[src/rtl/tx_fifo.sv]
// Transmit FIFO feeding a machine's din. Capacity is DEPTH words, or 2*DEPTH when joined.
// Pushes and pops may share a cycle. Overflow and underflow are sticky, write-1-to-clear flags.
module tx_fifo #(
    parameter int WIDTH = 32,
    parameter int DEPTH = 4
) (
    input  logic                         clk,
    input  logic                         reset,
    input  logic                         join_i,
    input  logic                         flush,
    input  logic                         wr,
    input  logic [WIDTH-1:0]             wdata,
    input  logic                         pull,
    input  logic                         pull_en,
    output logic [WIDTH-1:0]             dout,
    output logic                         empty,
    output logic                         full,
    output logic [$clog2(2*DEPTH):0]     level,
    output logic                         overflow,
    output logic                         underflow,
    input  logic [1:0]                   clr_flags
);

    localparam int CAP2 = 2 * DEPTH;
    localparam int PW   = $clog2(CAP2);
    localparam int LW   = $clog2(CAP2) + 1;

    logic [WIDTH-1:0] mem [CAP2];

    logic [PW-1:0] rdPtr_q, rdPtr_d;
    logic [PW-1:0] wrPtr_q, wrPtr_d;
    logic [LW-1:0] level_q, level_d;
    logic          overflow_q, overflow_d;
    logic          underflow_q, underflow_d;
    logic          joinHist_q;
    logic          joinSeen_q;

    logic [LW-1:0] capacity;
    logic [LW-1:0] lastIdx;
    logic          joinChange;
    logic          flushNow;
    logic          popOk;
    logic          pushOk;

    // joinSeen_q keeps the first cycle after reset from reading as a mode change,
    // so the history register never needs an asynchronous load of join_i.
    assign capacity   = join_i ? LW'(CAP2) : LW'(DEPTH);
    assign lastIdx    = capacity - LW'(1);
    assign joinChange = joinSeen_q && (join_i != joinHist_q);
    assign flushNow   = flush || joinChange;

    assign empty = (level_q == '0);
    assign full  = (level_q == capacity);
    assign level = level_q;
    assign dout  = empty ? '0 : mem[rdPtr_q];

    assign overflow  = overflow_q;
    assign underflow = underflow_q;

    assign popOk  = pull && pull_en && !empty && !flushNow;
    assign pushOk = wr && (!full || popOk) && !flushNow;

    always_comb begin
        rdPtr_d     = rdPtr_q;
        wrPtr_d     = wrPtr_q;
        level_d     = level_q;
        overflow_d  = overflow_q && !clr_flags[0];
        underflow_d = underflow_q && !clr_flags[1];

        if (flushNow) begin
            rdPtr_d = '0;
            wrPtr_d = '0;
            level_d = '0;
            overflow_d  = overflow_q;
            underflow_d = underflow_q;
        end else begin
            if (pushOk)
                wrPtr_d = ({1'b0, wrPtr_q} == lastIdx) ? '0 : wrPtr_q + PW'(1);
            if (popOk)
                rdPtr_d = ({1'b0, rdPtr_q} == lastIdx) ? '0 : rdPtr_q + PW'(1);
            if (pushOk && !popOk)
                level_d = level_q + LW'(1);
            else if (popOk && !pushOk)
                level_d = level_q - LW'(1);
            // A flag's set condition takes priority over its clear bit.
            if (wr && full && !popOk)
                overflow_d = 1'b1;
            if (pull && pull_en && empty)
                underflow_d = 1'b1;
        end
    end

    always_ff @(posedge clk or posedge reset) begin
        if (reset) begin
            rdPtr_q     <= '0;
            wrPtr_q     <= '0;
            level_q     <= '0;
            overflow_q  <= 1'b0;
            underflow_q <= 1'b0;
            joinHist_q  <= 1'b0;
            joinSeen_q  <= 1'b0;
        end else begin
            rdPtr_q     <= rdPtr_d;
            wrPtr_q     <= wrPtr_d;
            level_q     <= level_d;
            overflow_q  <= overflow_d;
            underflow_q <= underflow_d;
            joinHist_q  <= join_i;
            joinSeen_q  <= 1'b1;
        end
    end

    always_ff @(posedge clk) begin
        if (pushOk)
            mem[wrPtr_q] <= wdata;
    end

endmodule
[config.mk]
export PLATFORM = asap7
export DESIGN_NAME = tx_fifo
export DESIGN_NICKNAME = d
export VERILOG_FILES = /design/src/rtl/tx_fifo.sv
export SDC_FILE = /design/constraint.sdc
export NUM_CORES = 1
export LEC_CHECK = 0
export ABC_AREA = 1
export BUFFER_PORTS_ARGS = -buffer_cell BUFx2_ASAP7_75t_R
export CORE_ASPECT_RATIO = 1.2
export CORE_MARGIN = 0.75
export CORE_UTILIZATION = 35
export CORNER = TC
export CTS_BUF_LIST = BUFx16f_ASAP7_75t_R
export DETAILED_ROUTE_END_ITERATION = 10
export GPL_TIMING_DRIVEN = 0
export PLACE_DENSITY = 0.61
export SLEW_MARGIN = 15
export SYNTH_ARGS = -nofsm -noshare
export SYNTH_HDL_FRONTEND = slang
export SYNTH_SLANG_ARGS = --single-unit
export TNS_END_PERCENT = 20
[constraint.sdc]
# times in ps, capacitances in fF
create_clock -name clk -period 450 [get_ports clk]
set_input_delay 0 -clock clk [delete_from_list [all_inputs] [get_ports clk]]
set_output_delay 0 -clock clk [all_outputs]
set_load 5 [all_outputs]
; Word level (Yosys, flattened, before mapping)
; Memory sizes are Yosys's and may differ from the RTL's.
; Index checks and enable logic that the tools add are counted.
[op_classes]
n_eq_ne = 4
add_sub_neg = 5
reduce_logical = 26
n_mux = 15
[op_table]
columns = op, count
row1 = 32-bit 2-to-1 mux, 1
row2 = 3-bit 2-to-1 mux, 6
row3 = 4-bit 2-to-1 mux, 4
row4 = 1-bit logical AND, 13
row5 = 3-bit by 4-bit == test with 1-bit output, 2
row6 = "4-bit by 1-bit subtractor with 4-bit output, second input constant", 2
row7 = 1-bit zero test, 7
row8 = "3-bit by 1-bit adder with 3-bit output, second input constant", 2
row9 = "4-bit by 1-bit adder with 4-bit output, second input constant", 1
row10 = 4-bit == test, 1
row11 = 4-bit zero test, 1
row12 = 1-bit 2-to-1 mux, 4
row13 = 2-bit nonzero test, 2
row14 = 3-bit nonzero test, 1
row15 = 1-bit logical OR, 2
row16 = 1-bit != test, 1
[totals]
elab_cells = 58
input_bits = 41
output_inout_bits = 40
register_bits = 14
memories = 1
ramBits = 256
[mem_list]
columns = memory, depth, word_bits, rd, rd_ports_with_merged_regs, write_ports, line
row1 = mem, 8, 32, 1, 0, 1, 28  ; logic [WIDTH-1:0] mem [CAP2];

; Longest topological paths before layout
; Gate-level depths: netlist of the first run.
[depth]
word_depth = 13
mapped_depth = 12

; Worst setup path after synthesis of the first run
; No wires, ideal clock.
[synth_timing]
path_kind = register -> register
from = register level_q[2] (netlist: level[2])
to = memory mem[3][1]
setup_ps = 19.8
stages_incl_launch_ff = 11
setup_slack_ps = 104.2
arrival_time_ps = 325.9
required_time_ps = 430.2
path_cell_list = DFFASRHQNx1 -> INVx2 -> NAND2x1 -> OAI21x1 -> NOR2x2 -> NAND2x2 -> AND3x4 -> AND3x1 -> BUFx6f -> BUFx3 -> AO21x1
[synth_between]
word_cells_on_any_way = 11
cone_classes = eq/ne: 1 / mux: 2 / reduce/logical: 8
[synth_rtl]
columns = element, line
row1 = from (decl), 32  ; logic [LW-1:0] level_q, level_d;
row2 = from (signal assigned), 105  ; level_q <= level_d;
row3 = 4-bit == test, 53  ; assign full = (level_q == capacity);
row4 = net full, 17  ; output logic full,
row5 = 1-bit zero test, 61  ; assign pushOk = wr && (!full || popOk) && !flushNow;
row6 = 1-bit logical OR, 61
row7 = 1-bit logical AND (2 in a row), 61
row8 = 1-bit 2-to-1 mux, 114  ; if (pushOk)
row9 = 1-bit 2-to-1 mux (implied by the code), 115  ; mem[wrPtr_q] <= wdata;
row10 = to (decl), 28
; The timed path passes the listed nets, and every way through them passes these cells.

; Final worst setup path of the first run
[layout_timing]
from = register joinHist_q
to = memory mem[6][22]
[layout_between]
elab_chain_cells = 10
[layout_lines]
columns = element, line
row1 = from (decl), 35  ; logic joinHist_q;
row2 = from (signal assigned), 108  ; joinHist_q <= join_i;
row3 = 1-bit != test (*), 49  ; assign joinChange = joinSeen_q && (join_i != joinHist_q);
row4 = 1-bit logical AND (*), 49
row5 = 1-bit logical OR (*), 50  ; assign flushNow = flush || joinChange;
row6 = 1-bit zero test (*), "60, 61"
row7 = 1-bit logical AND, 60  ; assign popOk = pull && pull_en && !empty && !flushNow;
row8 = 1-bit logical OR, 61
row9 = 1-bit logical AND, 61
row10 = 1-bit logical AND (*), 61
row11 = 1-bit 2-to-1 mux (*), 114
row12 = 1-bit 2-to-1 mux (implied by the code) (*), 115
; Mark *: on every way between the ends. The rest lies on a longest branch, timed or not.

==> summary.md, run 1 <==
| Metric | Value |
|---|---|
| Initial core utilization | `35.18%` |
| Share of layout cells above drive strength 1 | `30.95%` |
| Largest net degree at the start of global routing | `26` |
| Final nets | `1653` |
| Outcome | `completed` |
| Layout area overhead | `16.22%` |
| GPL Wtd Cong | `0.5527` |
| Post-synthesis xor/xnor area fraction | `0.2648%` |
| #FFs+latches synth | `270` |
| Routed Antenna Nets | `0` |
| Pwr per Cell Area | `11140 nW/um2` |
| Seq/Total Area, Yosys | `44.01%` |
| Diode count | `0` |
| Yosys top cell area share | `41.09%` |
| Fraction of registers with async set/reset | `5.185%` |
| Mapped Cells | `1349` |
| Syn avg cell area | `0.1347 um2` |
| Max_slew headroom | `69.92%` |
| Die ar. | `589.9 um2` |
| Crit. End Element | `flip-flop` |
| Worst min path class | `input pin to asynchronous set/reset pin` |
| Final worst path period share | `87.81%` |
| Yosys top cell by area | `DFFHQNx1` |
| Worst setup SP type | `flip-flop` |
| Post-DP HPWL | `2991 um` |
| Adder-cell share of the synthesized area | `0.07223%` |
| Peak Freq | `2.531 GHz` |
| Synthesized area | `181.7 um2` |
| MaxCap Viol Count | `0` |
| Post-synthesis compound-gate area fraction | `32.37%` |
| Die height | `26.46 um` |
| Maximum vdd ir drop | `4544 uV` |
| Routed len/inst | `2.435 um` |
| Seq. cell area | `79.96 um2` |
| TritonRoute pass-1 iters | `4` |
| Die X | `22.30 um` |
| Root Buffer Master | `BUFx16f` |
| Resized Gates After CTS | `0` |
| Fill cells | `2656` |
| DRC errors left | `0` |
| RSZ-0062 raised after global routing | `no` |
| Clock transition at path regs | `15 ps` |
| Final Hold Viols | `0` |
| Vias in the first global route | `12129` |
| Worst path required time | `506 ps` |
| CTS buffer count | `16` |
| Worst-Margin Slew | `96.26 ps` |
| Setup TNS | `0 ps` |
| Core region area | `516.4 um2` |
| Final wirelength | `4398 um` |
| Combinational family with the most area after synthesis | `compound AO/OA/AOI/OAI gates` |
| FP Rows | `92` |
| I/O pins | `81` |
| # setup viols final | `0` |
| CTS H-tree depth | `1` |
| Simple-Gate Fraction of Synth Area | `14.91%` |
| Predominant post-synthesis flop cell | `DFFHQNx1` |
| Worst-Skew Late Latency | `71 ps` |
| Vias | `12988` |
| Pleak | `0.2156 uW` |
| CTS tree | `built` |
| Netlist cell types | `31` |
| Top-count cell post-synth | `AO21x1` |
| CP Max Fanout | `10` |
| Clock net sink count | `270` |
| Total track usage | `8.864%` |
| Total power | `2352 uW` |
| Starting DRT DRC Count | `217` |
| Placed cell area | `193.5 um2` |
| Ys Warns | `1` |
| Synth top cells by count | `AO21x1, NOR2x1, DFFHQNx1, AO21x2, BUFx2` |
| Area of the multi-input gates | `86.50 um2` |
| Detailed-route vias per instance | `7.192` |
| Gr ovfl total | `0` |
| Final Skew | `6.976 ps` |
| Most area-consuming cells after synthesis | `DFFHQNx1, AO21x1, NOR2x1` |
| Crit Path Class | `flip-flop to flip-flop` |
| Final min period | `395.1 ps` |
| Buffers added on ports | `80` |
| Largest buffer count on any clock path | `3` |
| Global-route wire length before repair | `6655 um` |
| Pins Over Slew Limit | `0` |
| Arrival time at the worst endpoint | `451 ps` |
| Design area | `211.1 um2` |
==> critical path, stage by stage (launching register included) <==
cell         delay, ps
DFFASRHQNx1         69
INVx1               17
AOI21x1             12
AOI21x1             49
NAND2x2             28
NAND2x2             26
AND3x4              34
AND3x1              28
BUFx6f              27
BUFx3               34
AO21x1              25
BUFx2               18
==> state kept, by name (all words and copies together), names as in the netlist <==
register and cells:
rdPtr_q 3, wrPtr_q 3, underflow 1, overflow 1, joinHist_q 1, mem 256, joinSeen_q 1, level 4
==> cells by family (layout without fill, tap and decap cells) <==
logic type	count (synthesis)	after routing
xor+xnor	3	3
buf+inv	136	395
simple gates	302	302
compound gates	636	636
other cells	1	15
flops	270	270
fa+ha+maj	1	1
==> path summary, 6_finish.rpt <==
kind | startpoint | endpoint | slack (ps) | cells past startpoint
worst max-delay path | joinHist_q | mem[6][22] | 55 | 11
worst min-delay path | reset | joinHist_q | 8 | 6
worst max register to register | joinHist_q | mem[6][22] | 55 | 11
worst min register to register | mem[4][22] | mem[4][22] | 70 | 2
max in group asynchronous | reset | rdPtr_q[2] | 418 | 6
min in group clk | pull | underflow | 9 | 5
==> report_power, final <==
group	switching (uW)	internal, uW
Clock	257	297
Sequential	86.9	931
Combinational	404	375
Total	748	1600
==> layer usage <==
metal / routed length [um] / vias up / global-route usage [%] / part of all wire, %
M6: 0 / 0 / 0 / 0
M3: 2180 / 595 / 18.70 / 50
M5: 65 / 0 / 1.231 / 1.5
M4: 300 / 65 / 1.483 / 6.8
M7: 0 / - / 0 / 0
M1: - / 5091 / - / -
M2: 1852 / 7237 / 21.39 / 42
==> final cells by class <==
cell class	count	share of cell area (%)
timing repair buffer	231	7.976
clock inverter	9	0.2624
tap	184	2.541
multi-input combinational	942	40.97
clock buffer	19	2.887
inverter	24	0.5110
buffer	112	6.671
sequential	270	37.87
tie	15	0.3108
==> placed cells by master, fill, tap and decap left out, types with 3 or more instances in the layout <==
cell type	Yosys	routed
BUFx12f	27	27
XOR2x2	3	3
OAI21x1	7	7
AOI21x1	36	36
DFFASRHQNx1	14	14
NAND2x2	3	3
AO21x1	473	473
AND2x2	4	4
AND3x2	3	3
INVx1	22	25
TIEHIx1	1	15
AO21x2	112	112
DFFHQNx1	256	256
BUFx2	54	285
BUFx3	25	25
NAND2x1	12	12
AND3x1	7	7
INVx2	2	6
BUFx16f	0	19
BUFx6f	6	6
NOR2x1	266	266
AO32x1	3	3
==> stage by stage <==
| step | hold WS [ps] | std cells | utilization [%] | setup slack (ps) |
|---|---|---|---|---|
| after detailed placement | 8.305 | 1627 | 37.46 | 72.61 |
| after CTS | 5.305 | 1806 | 40.88 | 57.52 |
| after global placement | 8.180 | 1627 | 37.46 | 74.93 |
| after global routing | 6.001 | 1806 | 40.88 | 43.51 |
| final | 7.974 | 1806 | 40.88 | 54.86 |
| after floorplan | -10.38 | 1363 | - | 104.2 |
==> repair_timing <==
action                                 CTS  global route
setup buffers                            0             0
endpoints found under the hold margin  281             0
setup endpoints to repair                0             0
hold buffers                           151             0
(Power assumes the default switching activity.)
==> run 2, diff against run 1 <==
--- a/config.mk
+++ b/config.mk
@@ -15,6 +15,7 @@
 export DETAILED_ROUTE_END_ITERATION = 10
 export GPL_TIMING_DRIVEN = 0
 export PLACE_DENSITY = 0.61
+export REMOVE_ABC_BUFFERS = 1
 export SLEW_MARGIN = 15
 export SYNTH_ARGS = -nofsm -noshare
 export SYNTH_HDL_FRONTEND = slang
==> run 2 against run 1 <==
Effect of this change: cell count is 2.9% lower; hold slack worse by 5.8 ps; global-route usage is 1.2 points lower; cell area is 1.4% lower; power is 0.69% lower; via count is 4.4% lower; clock skew is 1.8 ps higher; sequential share of layout area is 0.53 points higher; combinational power is 2% higher; sequential power hardly changed; critical path type unchanged.
==> summary.md, run 2 (synthesized netlist as in run 1, its figures left out) <==
| Metric | Value |
|---|---|
| CP max-delay cell | `DFFASRHQNx1` |
| Routed wl M3 | `1822 um (-16%)` |
| Share of layout cells above drive strength 1 | `29.04% (-1.9 points)` |
| Pins Over Slew Limit | `0 (unchanged)` |
| Crit Path Class | `flip-flop to flip-flop` |
| Worst-Margin Slew | `106.8 ps (+10.50 ps)` |
| FP Rows | `92 (unchanged)` |
| Vias in the first global route | `11454 (-5.6%)` |
| Post-DP HPWL | `2551 um (-15%)` |
| Routed wl M4 | `269 um (-10%)` |
| Die X | `22.30 um (unchanged)` |
| Total track usage | `7.659% (-1.2 points)` |
| Final worst path period share | `97.44% (+9.6 points)` |
| Worst setup SP type | `flip-flop` |
| Reg2reg setup slack | `12 ps (-43 ps)` |
| Worst min path class | `input pin to flip-flop` |
| Slowest stage delay, CP | `93 ps (+24 ps)` |
| Clock net sink count | `270 (unchanged)` |
| Routed len/inst | `2.178 um (-11%)` |
| CTS H-tree depth | `1 (unchanged)` |
| Final Skew | `8.780 ps (+1.804 ps)` |
| Commonest non-fill, non-tap cell in the layout | `AO21x1` |
| I/O pins | `81 (unchanged)` |
| CTS tree | `built` |
| Final core utilization | `40.32% (-0.56 points)` |
| Crit. End Element | `flip-flop` |
| Gr ovfl total | `0 (unchanged)` |
| Worst path required time | `513 ps (+7 ps)` |
| Crit path cell chain | `NAND2x2, OAI21x1, INVx1, NAND2x2, NAND2x2, AND3x4, AND3x2, BUFx6f, BUFx6f, BUFx6f, NOR2x1, AO21x2` |
| Core region area | `516.4 um2 (unchanged)` |
| M2 Routed Length | `1674 um (-9.6%)` |
| Arrival time at the worst endpoint | `502 ps (+51 ps)` |
| Pwr per Cell Area | `11220 nW/um2 (+0.68%)` |
| RSZ-0062 raised after global routing | `no` |
| Largest register by flop count | `mem` |
| Root Buffer Master | `BUFx16f` |
| MaxCap Viol Count | `0 (unchanged)` |
| Pleak | `0.2105 uW (-2.3%)` |
| Detailed-route vias per instance | `7.079 (-1.6%)` |
| Routed Antenna Nets | `0 (unchanged)` |
| CP Max Fanout | `11 (+1)` |
| Initial core utilization | `35.18% (unchanged)` |
| Global-route wire length before repair | `5980 um (-10%)` |
| Final Hold Viols | `0 (unchanged)` |
| # setup viols final | `0 (unchanged)` |
| Final min period | `438.5 ps (+43.34 ps)` |
| Largest buffer count on any clock path | `3 (unchanged)` |
| Maximum vdd ir drop | `4160 uV (-8.5%)` |
| Starting DRT DRC Count | `234 (+7.8%)` |
| Top delay family on crit path | `simple AND/OR/NAND/NOR gates` |
| Die height | `26.46 um (unchanged)` |
| Diode count | `0 (unchanged)` |
| Placed cell area | `190.9 um2 (-1.3%)` |
| GPL Wtd Cong | `0.5234 (-5.3%)` |
| Worst-Skew Late Latency | `72 ps (about the same)` |
| CP bufs+invs | `4 (unchanged)` |
| Final wirelength | `3820 um (-13%)` |
| Peak Freq | `2.281 GHz (-9.9%)` |
| Buffers added on ports | `80 (unchanged)` |
| Final nets | `1602 (-3.1%)` |
| CTS buffer count | `17 (+1)` |
| DRC errors left | `0 (unchanged)` |
| TritonRoute pass-1 iters | `3 (-1)` |
| Largest net degree at the start of global routing | `52 (+100%)` |
| Clock transition at path regs | `23 ps (+7 ps)` |
| Vias | `12417 (-4.4%)` |
| Die ar. | `589.9 um2 (unchanged)` |
| Design area | `208.2 um2 (-1.4%)` |
| Most frequent cells in the layout | `AO21x1, NOR2x1, DFFHQNx1, BUFx2, AO21x2` |
| Layout area overhead | `14.63%` |
| Max reg flops | `256 (unchanged)` |
| Outcome | `completed` |
| Hold_ws | `2.150 ps (-5.824 ps)` |
| Max_slew headroom | `66.64% (-3.3 points)` |
| Max layer used | `M5` |
## run 2: cell types whose count changed in the layout (fill, tap and decap cells not counted), sizes merged
| cell | previous run | this run |
|---|---|---|
| BUF | 362 | 308 |
| CKINVDC | 0 | 1 |
| INV | 33 | 34 |
## run 2: worst min-delay path, delay by kind of cell
family / cells / cell delay, ps
buf+inv: 4 / 88
## run 2: worst paths after layout
check / startpoint / endpoint / cells past startpoint
setup / recovery: level[0] / mem[3][28] / 12
hold / removal: join_i / joinHist_q / 4
setup reg to reg: level[0] / mem[3][28] / 12
hold reg to reg: mem[4][23] / mem[4][23] / 2
max in group asynchronous: reset / wrPtr_q[0] / 6
min in group asynchronous: reset / level[1] / 6
## run 2: per-stage QoR
| step | setup TNS [ps] | worst slack [ps] | instances | power [uW] |
|---|---|---|---|---|
| after floorplan | -31471 | -576.5 | 1251 | 1626 |
| after global placement | -67486 | -1141 | 1515 | 1786 |
| after detailed placement | -55.52 | -11.63 | 1580 | 1805 |
| after CTS | 0 | 1.629 | 1754 | 2353 |
| after global routing | 0 | 2.020 | 1754 | 2407 |
| final | 0 | 11.52 | 1754 | 2336 |
## run 2: area by class of cell
type                    instances  area, um2
flip-flops and latches        270      79.96
fillers                      2407      308.2
inverters                      24      1.166
well taps                     184      5.365
clock inverters                11     0.9040
tie cells                      15     0.6561
clock buffers                  17      5.453
repair buffers                291      27.89
multi-input cells             942      86.85
## run 2: layer usage
layer,up-vias,GRT usage [%]
M7,-,0
M3,543,15.53
M4,56,1.204
M5,0,1.042
M6,0,0
M1,4988,-
M2,6830,19.33
## run 2: power by group
part           leakage (uW)  switching (uW)  internal (uW)
sequential           0.0577            90.1            932
clock               0.00933             253            268
combinational         0.144             395            397
## run 2: repair_timing
action,in CTS,in global routing
endpoints found under the setup margin,36,21
hold buffers,145,0
resized for setup,2,4
setup buffers,1,0
hold endpoints to repair,281,0
